[config.mk]
export PLATFORM = ihp-sg13g2
export DESIGN_NAME = vga_grid_scanout
export DESIGN_NICKNAME = d
export VERILOG_FILES = /design/src/rtl/vga_grid_scanout.sv
export SDC_FILE = /design/constraint.sdc
export NUM_CORES = 1
export LEC_CHECK = 0
export ABC_CLOCK_PERIOD_IN_PS = 2700
export BUFFER_PORTS_ARGS = -buffer_cell sg13g2_buf_2
export CORE_MARGIN = 24
export CORE_UTILIZATION = 45
export CTS_CLUSTER_SIZE = 5
export DETAILED_ROUTE_END_ITERATION = 6
export GPL_ROUTABILITY_DRIVEN = 0
export PLACE_DENSITY = 0.74
export SYNTH_ARGS = -nofsm -noshare
export SYNTH_HDL_FRONTEND = slang
export SYNTH_SLANG_ARGS = --single-unit
[constraint.sdc]
create_clock -name clk -period 2.7 [get_ports clk]
set_input_delay 0.135 -clock clk [delete_from_list [all_inputs] [get_ports clk]]
set_output_delay 0.135 -clock clk [all_outputs]
set_load 0.03 [all_outputs]
[src/rtl/vga_grid_scanout.sv]
// 640x480@60 VGA scan-out of the Tetris grid memory (read port B).
// Counters -> address -> sync read -> colour, with sync delayed to match.
module vga_grid_scanout #(
  parameter int H_VISIBLE = 640,
  parameter int H_FP = 16,
  parameter int H_SYNC = 96,
  parameter int H_BP = 48,
  parameter int V_VISIBLE = 480,
  parameter int V_FP = 10,
  parameter int V_SYNC = 2,
  parameter int V_BP = 33,
  parameter int GRID_X0 = 240,
  parameter int GRID_Y0 = 80,
  parameter int CELL_SHIFT = 4,
  parameter int GRID_COLS = 10,
  parameter int GRID_ROWS = 20,
  parameter logic [7:0] BG_COLOR = 8'h00
) (
  input  logic        clk,
  input  logic        rst_n,
  output logic [15:0] addr_b,
  input  logic [7:0]  q_b,
  output logic [7:0]  rgb,
  output logic        hsync,
  output logic        vsync,
  output logic        blank,
  output logic        frame_start
);

  localparam int H_TOTAL = H_VISIBLE + H_FP + H_SYNC + H_BP;
  localparam int V_TOTAL = V_VISIBLE + V_FP + V_SYNC + V_BP;

  localparam logic [9:0] H_LAST = 10'(H_TOTAL - 1);
  localparam logic [9:0] V_LAST = 10'(V_TOTAL - 1);
  localparam logic [9:0] H_VIS = 10'(H_VISIBLE);
  localparam logic [9:0] V_VIS = 10'(V_VISIBLE);
  localparam logic [9:0] HS_FIRST = 10'(H_VISIBLE + H_FP);
  localparam logic [9:0] HS_LAST = 10'(H_VISIBLE + H_FP + H_SYNC - 1);
  localparam logic [9:0] VS_FIRST = 10'(V_VISIBLE + V_FP);
  localparam logic [9:0] VS_LAST = 10'(V_VISIBLE + V_FP + V_SYNC - 1);
  localparam logic [9:0] GX_FIRST = 10'(GRID_X0);
  localparam logic [9:0] GX_END =
    10'(GRID_X0 + (GRID_COLS << CELL_SHIFT));
  localparam logic [9:0] GY_FIRST = 10'(GRID_Y0);
  localparam logic [9:0] GY_END =
    10'(GRID_Y0 + (GRID_ROWS << CELL_SHIFT));
  localparam logic [15:0] COLS16 = 16'(GRID_COLS);

  typedef struct packed {
    logic hs_n;
    logic vs_n;
    logic vis;
    logic in_grid;
    logic sof;
  } ctl_t;

  // Sync pipeline resets to the idle (inactive, blanked) levels
  localparam ctl_t CTL_RST = '{
    hs_n: 1'b1,
    vs_n: 1'b1,
    vis: 1'b0,
    in_grid: 1'b0,
    sof: 1'b0
  };

  logic [9:0]  h_cnt;
  logic [9:0]  v_cnt;
  logic [9:0]  h_off;
  logic [9:0]  v_off;
  logic [15:0] col;
  logic [15:0] row;
  logic [15:0] addr0;
  ctl_t        c0;
  ctl_t        c1;
  ctl_t        c2;

  always_ff @(posedge clk or negedge rst_n) begin
    if (!rst_n) begin
      h_cnt <= '0;
      v_cnt <= '0;
    end else if (h_cnt == H_LAST) begin
      h_cnt <= '0;
      if (v_cnt == V_LAST)
        v_cnt <= '0;
      else
        v_cnt <= v_cnt + 10'd1;
    end else begin
      h_cnt <= h_cnt + 10'd1;
    end
  end

  always_comb begin
    c0 = CTL_RST;
    c0.hs_n = !((h_cnt >= HS_FIRST) && (h_cnt <= HS_LAST));
    c0.vs_n = !((v_cnt >= VS_FIRST) && (v_cnt <= VS_LAST));
    c0.vis = (h_cnt < H_VIS) && (v_cnt < V_VIS);
    c0.in_grid = c0.vis
      && (h_cnt >= GX_FIRST) && (h_cnt < GX_END)
      && (v_cnt >= GY_FIRST) && (v_cnt < GY_END);
    c0.sof = (h_cnt == 10'd0) && (v_cnt == V_VIS);
  end

  assign h_off = h_cnt - GX_FIRST;
  assign v_off = v_cnt - GY_FIRST;
  assign col = {6'd0, h_off} >> CELL_SHIFT;
  assign row = {6'd0, v_off} >> CELL_SHIFT;
  // Constant multiply reduces to shift-add
  assign addr0 = row * COLS16 + col;

  always_ff @(posedge clk or negedge rst_n) begin
    if (!rst_n) begin
      c1 <= CTL_RST;
      c2 <= CTL_RST;
      addr_b <= '0;
    end else begin
      c1 <= c0;
      c2 <= c1;
      addr_b <= c0.in_grid ? addr0 : 16'd0;
    end
  end

  always_ff @(posedge clk or negedge rst_n) begin
    if (!rst_n) begin
      rgb <= '0;
      hsync <= 1'b1;
      vsync <= 1'b1;
      blank <= 1'b1;
      frame_start <= 1'b0;
    end else begin
      if (c2.in_grid)
        rgb <= q_b;
      else if (c2.vis)
        rgb <= BG_COLOR;
      else
        rgb <= 8'h00;
      hsync <= c2.hs_n;
      vsync <= c2.vs_n;
      blank <= !c2.vis;
      frame_start <= c2.sof;
    end
  end

endmodule

# Word level (Yosys, flattened, before mapping)
# Cells that the tools add are included.
[op_classes]
n_mul = 1
n_eq_ne = 3
mux = 4
reduce_logical = 12
order_cmp = 10
add_sub_neg = 5
[op_table]
columns = ["operator", "n"]
rows = [
  ["< comparator 10 x 9 -> 1 bit, second input constant", 3],
  ["adder 10 x 1 -> 10 bit, second input constant", 2],
  ["equality test 10 bit, second input constant", 2],
  ["two-way mux 10 bit", 2],
  ["adder 10 x 6 -> 11 bit", 1],
  ["two-way mux 11 bit", 1],
  ["equality test 10 x 9 -> 1 bit, second input constant", 1],
  [">= comparator 10 bit, second input constant", 1],
  [">= comparator 10 x 7 -> 1 bit, second input constant", 1],
  [">= comparator 10 x 8 -> 1 bit, second input constant", 1],
  [">= comparator 10 x 9 -> 1 bit, second input constant", 1],
  ["less-or-equal comparator 10 bit, second input constant", 1],
  ["less-or-equal comparator 10 x 9 -> 1 bit, second input constant", 1],
  ["logical NOT 10 bit", 1],
  ["< comparator 10 bit, second input constant", 1],
  ["subtractor 10 x 7 -> 10 bit, second input constant", 1],
  ["subtractor 10 x 8 -> 10 bit, second input constant", 1],
  ["multiplier 6 x 3 -> 9 bit, second input constant", 1],
  ["logical AND 1 bit", 8],
  ["two-way mux 8 bit", 1],
  ["logical NOT 1 bit", 3],
]
[totals]
out_inout_bits = 28
input_bits = 10
ff_bits = 53
elab_cells = 53

# Logic depth before layout (Yosys ltp)
# Gate-level depths: netlist (run 1).
[logic_depth]
depth_word = 7
ltp_mapped = 9
depth_no_buf = 7

# Least setup slack after synthesis (run 1)
# Ideal clock, no wire load.
[synth_path]
path_kind = "register -> register"
start = "reg h_cnt[1]"
end = "reg v_cnt[9]"
path_slack_ns = 1.426
required_time_ns = 2.581
path_stages_with_launch = 8
setup_time_ns = 0.119
arrival_ns = 1.156
synth_period_minus_slack_ns = 1.274
n_path_buf = 0
path_cell_list = "dfrbpq_1 -> and4_1 -> and2_2 -> and4_2 -> and4_2 -> nor2b_2 -> xnor2_1 -> nor2_1"
[synth_via]
elab_chain_cells = 1
[synth_lines]
columns = ["element", "line", "text"]
rows = [
  ["start: declaration", "66", "logic [9:0] h_cnt;"],
  ["start signal: assignment", "88", "h_cnt <= h_cnt + 10'd1;"],
  ["equality test 10 bit", "81", "end else if (h_cnt == H_LAST) begin"],
  ["end signal: assignment", "86", "v_cnt <= v_cnt + 10'd1;"],
  ["end: declaration", "67", "logic [9:0] v_cnt;"],
]
# Every way passes these cells.
# A chain may end at the register's enable or synchronous reset.

# Final worst setup path (run 1)
[layout_path]
start = "reg v_cnt[4]"
end = "reg addr_b[6]"
[layout_via]
elab_chain_cells = 7
word_cells_on_any_way = 12
cone_classes = "add/sub: 2; mul: 1; order compare: 3; mux: 1; reduce/logical: 5"
[layout_lines]
columns = ["element", "line", "text"]
rows = [
  ["parallel branches: the longest is 6 deep, another holds adder 10 x 6 -> 11 bit", "--", ""],
  ["two-way mux 11 bit *", "118", "addr_b <= c0.in_grid ? addr0 : 16'd0;"],
  ["end signal: assignment", "118", ""],
  ["end: declaration", "21", "output logic [15:0] addr_b,"],
]
# Mark *: on every way between the ends.

==> impl_metrics.toml, run 1 <==
[placed_design]
io_buffers = 29
dpl-instance-area_um2 = 4870
dp_hpwl_um = 5380

[timing]
finalSetupViolations = 0
drv_fanout = 0
period_needed_ns = 1.62
slew_viol_final = 0
hold_viol = 0
finalSetupTns_ns = 0
rsz0062_at_grt = "no"
slew_headroom_pct = 87.2
timing.fmax_mhz = 618
worstMarginPinSlew_ns = 0.320
finalCritPeriodShare_pct = 60.0
clock_skew_ns = 0.00845

[final_layout]
antennaDiodeCount = 0
multi_input_area_um2 = 1900
drive_above_1_share_pct = 15.5
seqCellArea_um2 = 2450
mostFrequentLayoutCells = "50 x dfrbpq_1, 29 x buf_2, 27 x xnor2_1"
num-fill-cells = 585
final_cell_area_um2 = 5030
final_common_cell = "dfrbpq_1"
area_growth_pct = 5.88
final_nets = 315

[power_and_ir_drop]
p_clk_share_pct = 22.2
vdd_ir_drop_max_mv = 1.42
pwr_density_cell_nw_per_um2 = 257
switchingPower_mw = 0.175
switching_share_pct = 13.5
combPwrFrac_pct = 1.7
pwr-share-seq_pct = 76.1
p_leak_nw = 337
p_int_mw = 1.12

[die]
start_util_pct = 47.1
taps = 0
die_h_um = 151
dieWidth_um = 151
io_pins = 38
rows = 26
design.core.area_um2 = 10100
die_area_um2 = 22700

[worst_hold_path]
hold_path_class = "primary input to register"
holdCritStartpoint = "q_b[1]"
hold_end = "rgb[1]$_DFF_PN0_"
min_path_cells = 2

[synthesis]
synth.distinct_cells = 35
avgSynthCellArea_um2 = 18.3
synth_area_um2 = 4750
yosys_warnings = 1
synth_seq_cells = 50
yosysSeqAreaShare_pct = 51.5
syn_inst = 259

[critical_path]
critPathArrivalTime_ns = 1.74
r2r-end = "addr_b[6]$_DFF_PN0_"
crit_type = "register to register"
crit_path_end_kind = "register"
r2r_cells = 9
setup.worst_path.start_class = "register"
cp_max_fo = 8
worstPathRequired_ns = 2.82
rr_startpoint = "v_cnt[4]$_DFFE_PN0P_"
r2r_slack_ns = 1.08

[cts]
post_cts_resized = 0
cts_inserted_buffers = 9
cts_max_level = 3
max-clock-path-buffers = 2
cts_tree = "done"
postCtsHoldBufs = 0
path_clk_slew_ns = 0.05
clock_sinks = 50
cts_root_buf = "buf_4"
clkLatencyLatePin_ns = 0.23
post-cts-setup-buffer-count = 0

[routing]
via_count = 1797
avgViaCountPerCell = 5.82
route.detailed.drc = 0
avgRoutedWirePerCell_um = 22.4
drt-total-wl_um = 6910
drt_iter0_drc = 102
first_pass_iters = 4
ant_nets = 0

[run]
maxCapViolations = 0

[global_route]
grt_pass1_vias = 1893
grt_antenna_before_repair = 0
grt.overflow.total = 0
grt_pass1_wl_um = 11200
track_usage_pct = 4.39
grt_max_degree = 9

[status]
status = "finished clean"
-- critical path, stage by stage, from the launching register on --
cell and delay, ns:
dfrbpq_1 0.18, buf_1 0.14, buf_1 0.18, nor2b_1 0.14, xnor2_1 0.25, a21oi_2 0.08, a21o_1 0.16, nor4_2 0.20
or3_1 0.13, a21oi_2 0.05
-- final cells by class --
type                       count  share of cell area, %
clock buffer                   9                   2.60
clock inverter                 6                  0.649
inverter                       9                  0.974
multi-input combinational    177                   37.7
sequential                    50                   48.7
tie                            8                   1.15
timing repair buffer          50                   8.26
-- through the flow --
step                      std cells  setup WS, ns  power, mW  utilization [%]  hold WS [ns]
final                           309          1.08       1.29             49.8        0.0544
after global routing            309         0.929       1.33             49.8        0.0267
after CTS                       309          1.09       1.31             49.8        0.0402
after detailed placement        294          1.11       1.02             48.2         0.184
after global placement          294          1.15       1.02             48.2         0.185
after floorplan                 266          1.43       1.01                -         0.184
-- cell usage after synthesis --
master / instances / area, µm²
a21o_1: 4 / 50.8
a21oi_1: 14 / 127
a21oi_2: 2 / 29.0
a221oi_1: 1 / 14.5
a22oi_1: 2 / 21.7
and2_1: 15 / 136
and2_2: 1 / 10.9
and3_1: 2 / 25.4
and4_1: 4 / 58.1
and4_2: 3 / 49.0
buf_1: 10 / 72.6
buf_16: 1 / 45.4
buf_4: 3 / 43.5
buf_8: 8 / 189
dfrbpq_1: 50 / 2450
inv_1: 9 / 49.0
mux2_1: 2 / 36.3
nand2_1: 19 / 138
nand2b_1: 8 / 72.6
nand3_1: 6 / 54.4
nand3b_1: 5 / 63.5
nand4_1: 3 / 32.7
nor2_1: 19 / 138
nor2b_1: 5 / 45.4
nor2b_2: 1 / 12.7
nor3_1: 8 / 72.6
nor3_2: 1 / 16.3
nor4_1: 2 / 21.8
nor4_2: 2 / 43.5
o21ai_1: 8 / 72.6
or2_1: 4 / 36.3
or3_1: 3 / 38.1
tielo: 1 / 7.26
xnor2_1: 27 / 392
xor2_1: 6 / 87.1
-- kinds of logic after synthesis --
kind of cell           Yosys count  synth area share [%]
other                            1                 0.153
flip-flops                      50                  51.5
AND/OR/NAND/NOR                111                  22.4
XOR/XNOR                        33                  10.1
buffers and inverters           31                  8.40
AO/OA/AOI/OAI                   31                  6.64
multiplexers                     2                 0.764
-- state kept, by name, summed over array words and instances (netlist names) --
name / cells
hsync: 1
vsync: 1
rgb: 8
addr_b: 8
h_cnt: 10
v_cnt: 10
blank: 1
c1: 5
frame_start: 1
c2: 5
-- power by group through the flow --
stage	Clock, mW	Sequential [mW]	Combinational, mW
floorplan	0	0.999	0.00875
global placement	0	0.999	0.0214
detailed placement	0	0.999	0.0220
CTS	0.301	0.984	0.0220
global route	0.326	0.983	0.0247
finish	0.288	0.985	0.0222
-- worst max-delay path by stage --
stage                     depth (start not counted)  slack, ns            startpoint                    to
after detailed placement                          9       1.11  v_cnt[4]$_DFFE_PN0P_   addr_b[6]$_DFF_PN0_
after global placement                            8       1.15  v_cnt[5]$_DFFE_PN0P_   addr_b[7]$_DFF_PN0_
final                                             9       1.08  v_cnt[4]$_DFFE_PN0P_   addr_b[6]$_DFF_PN0_
after floorplan                                   7       1.43    h_cnt[1]$_DFF_PN0_  v_cnt[9]$_DFFE_PN0P_
after CTS                                         9       1.09  v_cnt[4]$_DFFE_PN0P_   addr_b[6]$_DFF_PN0_
after global routing                              8       0.93  v_cnt[5]$_DFFE_PN0P_   addr_b[7]$_DFF_PN0_
-- layer usage --
layer	GRT usage (%)	wire, µm
Metal5	0	0
Metal4	0.0412	137
Metal3	7.20	3110
Metal2	10.7	3660
Power figures use the tool's default switching activity.
==> run 2, diff against run 1 <==
ABC_AREA = 1   (was unset)
ABC_CLOCK_PERIOD_IN_PS = 1400   (was 2700)
PLACE_DENSITY = 0.78   (was 0.74)
clock period = 1.4 ns   (was 2.7 ns; I/O delays follow)
==> run 2 against run 1 <==
The run now ends with negative setup slack unresolved. Via count grew 14%. Maximum frequency is 14% higher. Clock skew is 0.00085 ns higher. Wire length is 11% higher. Combinational power rose to 2.6 times the previous value. Final cell count up 24%. First-iteration DRC count rose by 33%. Setup slack lost 1.1 ns. Critical path type unchanged. Critical endpoint is now h_cnt[2]$_DFF_PN0_. Largest cell class unchanged. Largest power group unchanged.
==> impl_metrics.toml, run 2 <==
[status]
status = "finished, violations left"
violations = "negative setup slack"

[die]
die_h_um = 146
taps = 0
start_util_pct = 47.0
io_pins = 38
die_area_um2 = 21400
design.core.area_um2 = 9250
dieWidth_um = 146
rows = 25

[critical_path]
crit_path_end_kind = "register"
setup.worst_path.start_class = "register"
worstPathRequired_ns = 1.51
crit_type = "register to register"
critPathArrivalTime_ns = 1.53
cp_max_fo = 3

[cts]
max-clock-path-buffers = 2
cts_root_buf = "buf_4"
clkLatencyLatePin_ns = 0.24
cts_max_level = 3
cts_inserted_buffers = 9
cts_tree = "done"
path_clk_slew_ns = 0.05
clock_sinks = 50

[final_layout]
area_growth_pct = 24.2
drive_above_1_share_pct = 21.4
final_nets = 390
final_common_cell = "buf_1"
mostFrequentLayoutCells = "53 x buf_1, 47 x inv_1, 45 x dfrbpq_1"
antennaDiodeCount = 0
reg_top3 = "h_cnt (10), v_cnt (10)"
fin_cells = 384
fin_util_pct = 58.4

[run]
maxCapViolations = 0

[timing]
clock_skew_ns = 0.00929
slew_headroom_pct = 90.5
finalCritPeriodShare_pct = 101
period_needed_ns = 1.42
timing.fmax_mhz = 705
rsz0062_at_grt = "yes"
worstMarginPinSlew_ns = 0.239
finalSetupViolations = 4
setup_ws_ns = -0.0178
drv_fanout = 0
slew_viol_final = 0
hold_viol = 0

[routing]
avgViaCountPerCell = 5.35
via_count = 2053
metal4RoutedLength_um = 209
drt_iter0_drc = 136
ant_nets = 0
route.detailed.drc = 0
drt-total-wl_um = 7680
avgRoutedWirePerCell_um = 20.0
first_pass_iters = 4
wl_metal3_um = 3260
wl_metal2_um = 4210

[synthesis]
ys.flop_type = "dfrbpq_1"
synth_most_common_cell = "dfrbpq_1"
synth.distinct_cells = 25
yosys_warnings = 1
syn_inst = 274
synth_top_area_share_pct = 56.3
synthTopCellsByArea = "dfrbpq_1 56%, nand2_1 7.0%, inv_1 5.3%"
synth_seq_cells = 50
avgSynthCellArea_um2 = 15.9
synth_common_cells = "50 x dfrbpq_1, 42 x inv_1, 42 x nand2_1"
synth_area_um2 = 4350
yosysSeqAreaShare_pct = 56.3
yosysTopAreaCell = "dfrbpq_1"

[worst_hold_path]
hold_path_class = "primary input to asynchronous set/reset pin"

[global_route]
grt_pass1_wl_um = 11600
grt_pass1_vias = 1980
track_usage_pct = 4.74
grt.overflow.total = 0
grt_antenna_before_repair = 0
grt_max_degree = 9

[power_and_ir_drop]
vdd_ir_drop_max_mv = 5.59
p_leak_nw = 273
pwr_density_cell_nw_per_um2 = 465

[placed_design]
dpl.cell_count = 332
dp_hpwl_um = 5400
io_buffers = 29
run 2: cell types whose count changed in the layout (fill, tap and decap cells not counted), sizes merged, moves of 4 or more:
cell / delta
buf: +38
inv: +34
nand2: +32
and2: -14
xnor2: -14
nor2: +12
dlygate4sd3: +8
nand3: +8
and4: -7
nand3b: -5
a21o: -4
nor2b: +4
or2: -4
run 2: what timing repair did:
action | in CTS | in global routing
hold buffers | 8 | 0
resized for setup | 5 | 17
pin swaps | 4 | 17
setup buffers | 1 | 28
endpoints found under the setup margin | 3 | 12
hold endpoints to repair | 8 | 0
run 2: power breakdown:
group | internal [mW] | switching [mW]
Clock | 0.250 | 0.305
Combinational | 0.0215 | 0.0366
Sequential | 1.90 | 0
run 2: kinds of logic (layout without fill, tap and decap cells):
| kind of cell | after synthesis | count (layout) | share of synthesized area [%] |
|---|---|---|---|
| simple gates | 137 | 137 | 27.2 |
| buf+inv | 51 | 154 | 6.76 |
| flops | 50 | 50 | 56.3 |
| compound gates | 19 | 19 | 4.21 |
| xor+xnor | 16 | 16 | 5.34 |
| other cells | 1 | 8 | 0.167 |
run 2: worst paths after layout:
path,startpoint,to,cells after the start,slack (ns)
max,h_cnt[0]$_DFF_PN0_,h_cnt[2]$_DFF_PN0_,16,-0.02
min,rst_n,h_cnt[1]$_DFF_PN0_,1,0.08
max reg2reg,h_cnt[0]$_DFF_PN0_,h_cnt[2]$_DFF_PN0_,16,-0.02
min reg2reg,c2[2]$_DFF_PN0_,blank$_DFF_PN1_,0,0.20
max in group asynchronous,rst_n,hsync$_DFF_PN1_,3,0.86
min in group clk,c2[2]$_DFF_PN0_,blank$_DFF_PN1_,0,0.20
run 2: critical path, stage by stage (launching register included):
cell	delay, ns
dfrbpq_2	0.20
nand2_2	0.06
buf_1	0.08
buf_1	0.06
buf_1	0.06
buf_1	0.07
buf_1	0.07
buf_1	0.06
buf_1	0.07
buf_1	0.06
buf_1	0.06
buf_1	0.07
buf_1	0.07
buf_1	0.06
buf_1	0.07
buf_2	0.08
xnor2_1	0.09
run 2: cell type report:
cell class	count	area (µm²)
Fill cell	474	3850
Inverter	43	238
Clock inverter	6	32.7
Sequential cell	50	2460
Tie cell	8	58.1
Timing Repair Buffer	96	833
Clock buffer	9	131
Multi-Input combinational cell	172	1650
run 2: stage by stage:
step / power [mW] / cell area, µm² / setup TNS (ns) / setup WS, ns / hold WS [ns]
floorplan: 1.94 / 4400 / 0 / 0.122 / 0.149
global placement: 1.97 / 4830 / 0 / 0.00676 / 0.184
detailed placement: 1.97 / 4830 / -0.0540 / -0.0262 / 0.184
CTS: 2.53 / 5140 / 0 / 0.00784 / 0.0758
global route: 2.59 / 5410 / -0.772 / -0.137 / 0.0677
finish: 2.51 / 5410 / -0.0561 / -0.0178 / 0.0796
run 2: layer usage:
metal	share of wire (%)	up-vias	global-route usage, %
Metal1	-	1095	-
Metal2	55	916	12.1
Metal3	42	42	7.40
Metal4	2.7	0	0
Metal5	0	-	0
==> run 3, diff against run 2 <==
CORE_UTILIZATION = 51   (was 45)
HOLD_SLACK_MARGIN = 0.08   (was unset)
PLACE_DENSITY = 0.86   (was 0.78)
==> run 3 against run 2 <==
The run still ends with negative setup slack unresolved. Critical path depth shrank 4. Flip-flop and latch count is the same. Highest routed layer unchanged. Final cell count shrank 1.6%. Via count shrank 0.93%. Maximum frequency shrank 2.7%. Total power is essentially flat. Worst hold slack gained 0.12 ns. Sequential share of layout area grew 0.29 points. Largest power group unchanged. Cell area shrank 0.57%. Register-to-register slack lost 0.04 ns.
==> impl_metrics.toml, run 3 (synthesis gave the netlist of run 2 again) <==
[status]
status = "finished, violations left"
violations = "negative setup slack"

[power_and_ir_drop]
p_leak_nw = 198
pwr_density_cell_nw_per_um2 = 468
vdd_ir_drop_max_mv = 5.08
power_mw = 2.52

[placed_design]
dp_hpwl_um = 5700
io_buffers = 29
dpl-instance-area_um2 = 4830
dpl_worst_slack_ns = -0.0707
dpl.cell_count = 332

[global_route]
grt_pass1_wl_um = 12300
grt_antenna_before_repair = 0
grt_pass1_vias = 1997
grt.overflow.total = 0
grt_max_degree = 9
track_usage_pct = 5.50

[timing]
slew_headroom_pct = 91.0
hold_viol = 0
period_needed_ns = 1.46
drv_fanout = 0
finalSetupViolations = 7
rsz0062_at_grt = "yes"
slew_viol_final = 0
worstMarginPinSlew_ns = 0.225
clock_skew_ns = 0.00671
finalCritPeriodShare_pct = 104
timing.fmax_mhz = 687
setup_ws_ns = -0.0566

[die]
die_h_um = 140
design.core.area_um2 = 8010
die_area_um2 = 19700
start_util_pct = 54.3
dieWidth_um = 140
rows = 23
io_pins = 38
taps = 0

[worst_hold_path]
holdCritStartpoint = "c1[3]$_DFF_PN1_"
hold_path_class = "register to register"
min_path_cells = 0
hold_end = "c2[3]$_DFF_PN1_"

[routing]
drt_iter0_drc = 159
ant_nets = 0
via_count = 2034
avgRoutedWirePerCell_um = 20.7
drt-total-wl_um = 7840
first_pass_iters = 4
avgViaCountPerCell = 5.38
route.detailed.drc = 0

[cts]
path_clk_slew_ns = 0.05
cts_tree = "done"
clkLatencyLatePin_ns = 0.23
cts_root_buf = "buf_4"
cts_inserted_buffers = 9
clock_sinks = 50
max-clock-path-buffers = 2
cts_max_level = 3

[final_layout]
drive_above_1_share_pct = 22.0
mostFrequentLayoutCells = "46 x inv_1, 46 x buf_1, 44 x dfrbpq_1"
final_nets = 384
area_growth_pct = 23.5
num-fill-cells = 377
antennaDiodeCount = 0
final_cell_area_um2 = 5370
fin_util_pct = 67.1
fin_cells = 378
reg_top3 = "h_cnt (10), v_cnt (10)"

[critical_path]
worstPathRequired_ns = 1.50
critPathArrivalTime_ns = 1.56
r2r_slack_ns = -0.06
setup.worst_path.start_class = "register"
cp_max_fo = 4
crit_type = "register to register"
rr_startpoint = "v_cnt[4]$_DFFE_PN0P_"
crit_path_end_kind = "register"
r2r_cells = 12
r2r-end = "addr_b[5]$_DFF_PN0_"

[run]
maxCapViolations = 0
-- run 3: worst max path at each step --
stage	start	end	slack, ns	depth (start not counted)
after floorplan	h_cnt[0]$_DFF_PN0_	v_cnt[9]$_DFFE_PN0P_	0.12	10
after global placement	v_cnt[4]$_DFFE_PN0P_	addr_b[6]$_DFF_PN0_	0.02	14
after detailed placement	v_cnt[4]$_DFFE_PN0P_	addr_b[7]$_DFF_PN0_	-0.07	14
after CTS	v_cnt[5]$_DFFE_PN0P_	addr_b[5]$_DFF_PN0_	-0.005	12
after global routing	v_cnt[4]$_DFFE_PN0P_	addr_b[7]$_DFF_PN0_	-0.20	9
final	v_cnt[4]$_DFFE_PN0P_	addr_b[5]$_DFF_PN0_	-0.06	12
-- run 3: critical path, cell delays in order, from the launching register on --
cell and delay [ns]:
dfrbpq_2 0.21, nor2_2 0.11, xnor2_1 0.16, inv_1 0.07
nand3_1 0.16, buf_1 0.11, nand3_1 0.05, nand3_1 0.09
nand2_2 0.06, nor2_2 0.04, nand2b_1 0.11, nand2_1 0.05
nor2b_1 0.10
-- run 3: area by class of cell --
type                    instances  area (µm²)  area share [%]
clock buffers                   9         131            2.43
clock inverters                 6        32.7           0.608
inverters                      43         243            4.52
multi-input cells             172        1650            30.7
flip-flops and latches         50        2460            45.8
tie cells                       8        58.1            1.08
repair buffers                 90         798            14.9
-- run 3: power breakdown --
| group | total [mW] | switching (mW) | internal, mW |
|---|---|---|---|
| Clock | 0.556 | 0.306 | 0.250 |
| Combinational | 0.0597 | 0.0364 | 0.0233 |
| Sequential | 1.90 | 0 | 1.90 |
| Total | 2.52 | 0.342 | 2.17 |
-- run 3: timing repair --
| item | in CTS | in global routing |
|---|---|---|
| hold buffers | 9 | 0 |
| pin swaps | 10 | 14 |
| setup buffers | 10 | 13 |
| gates resized for setup | 8 | 17 |
| endpoints found under the hold margin | 12 | 0 |
| setup endpoints to repair | 4 | 14 |
-- run 3: layer usage --
layer | track usage, % | vias to the layer above | wire [µm]
Metal1 | - | 1084 | -
Metal5 | 0 | - | 0
Metal3 | 7.95 | 42 | 3210
Metal4 | 0.0235 | 0 | 252
Metal2 | 14.9 | 908 | 4380
-- run 3: stage by stage --
step           setup TNS, ns  hold slack [ns]
3_3_place_gp               0            0.184
2_1_floorplan              0            0.149
5_1_grt                -1.37            0.198
6_report              -0.221            0.195
3_5_place_dp          -0.188            0.184
4_1_cts             -0.00513            0.193
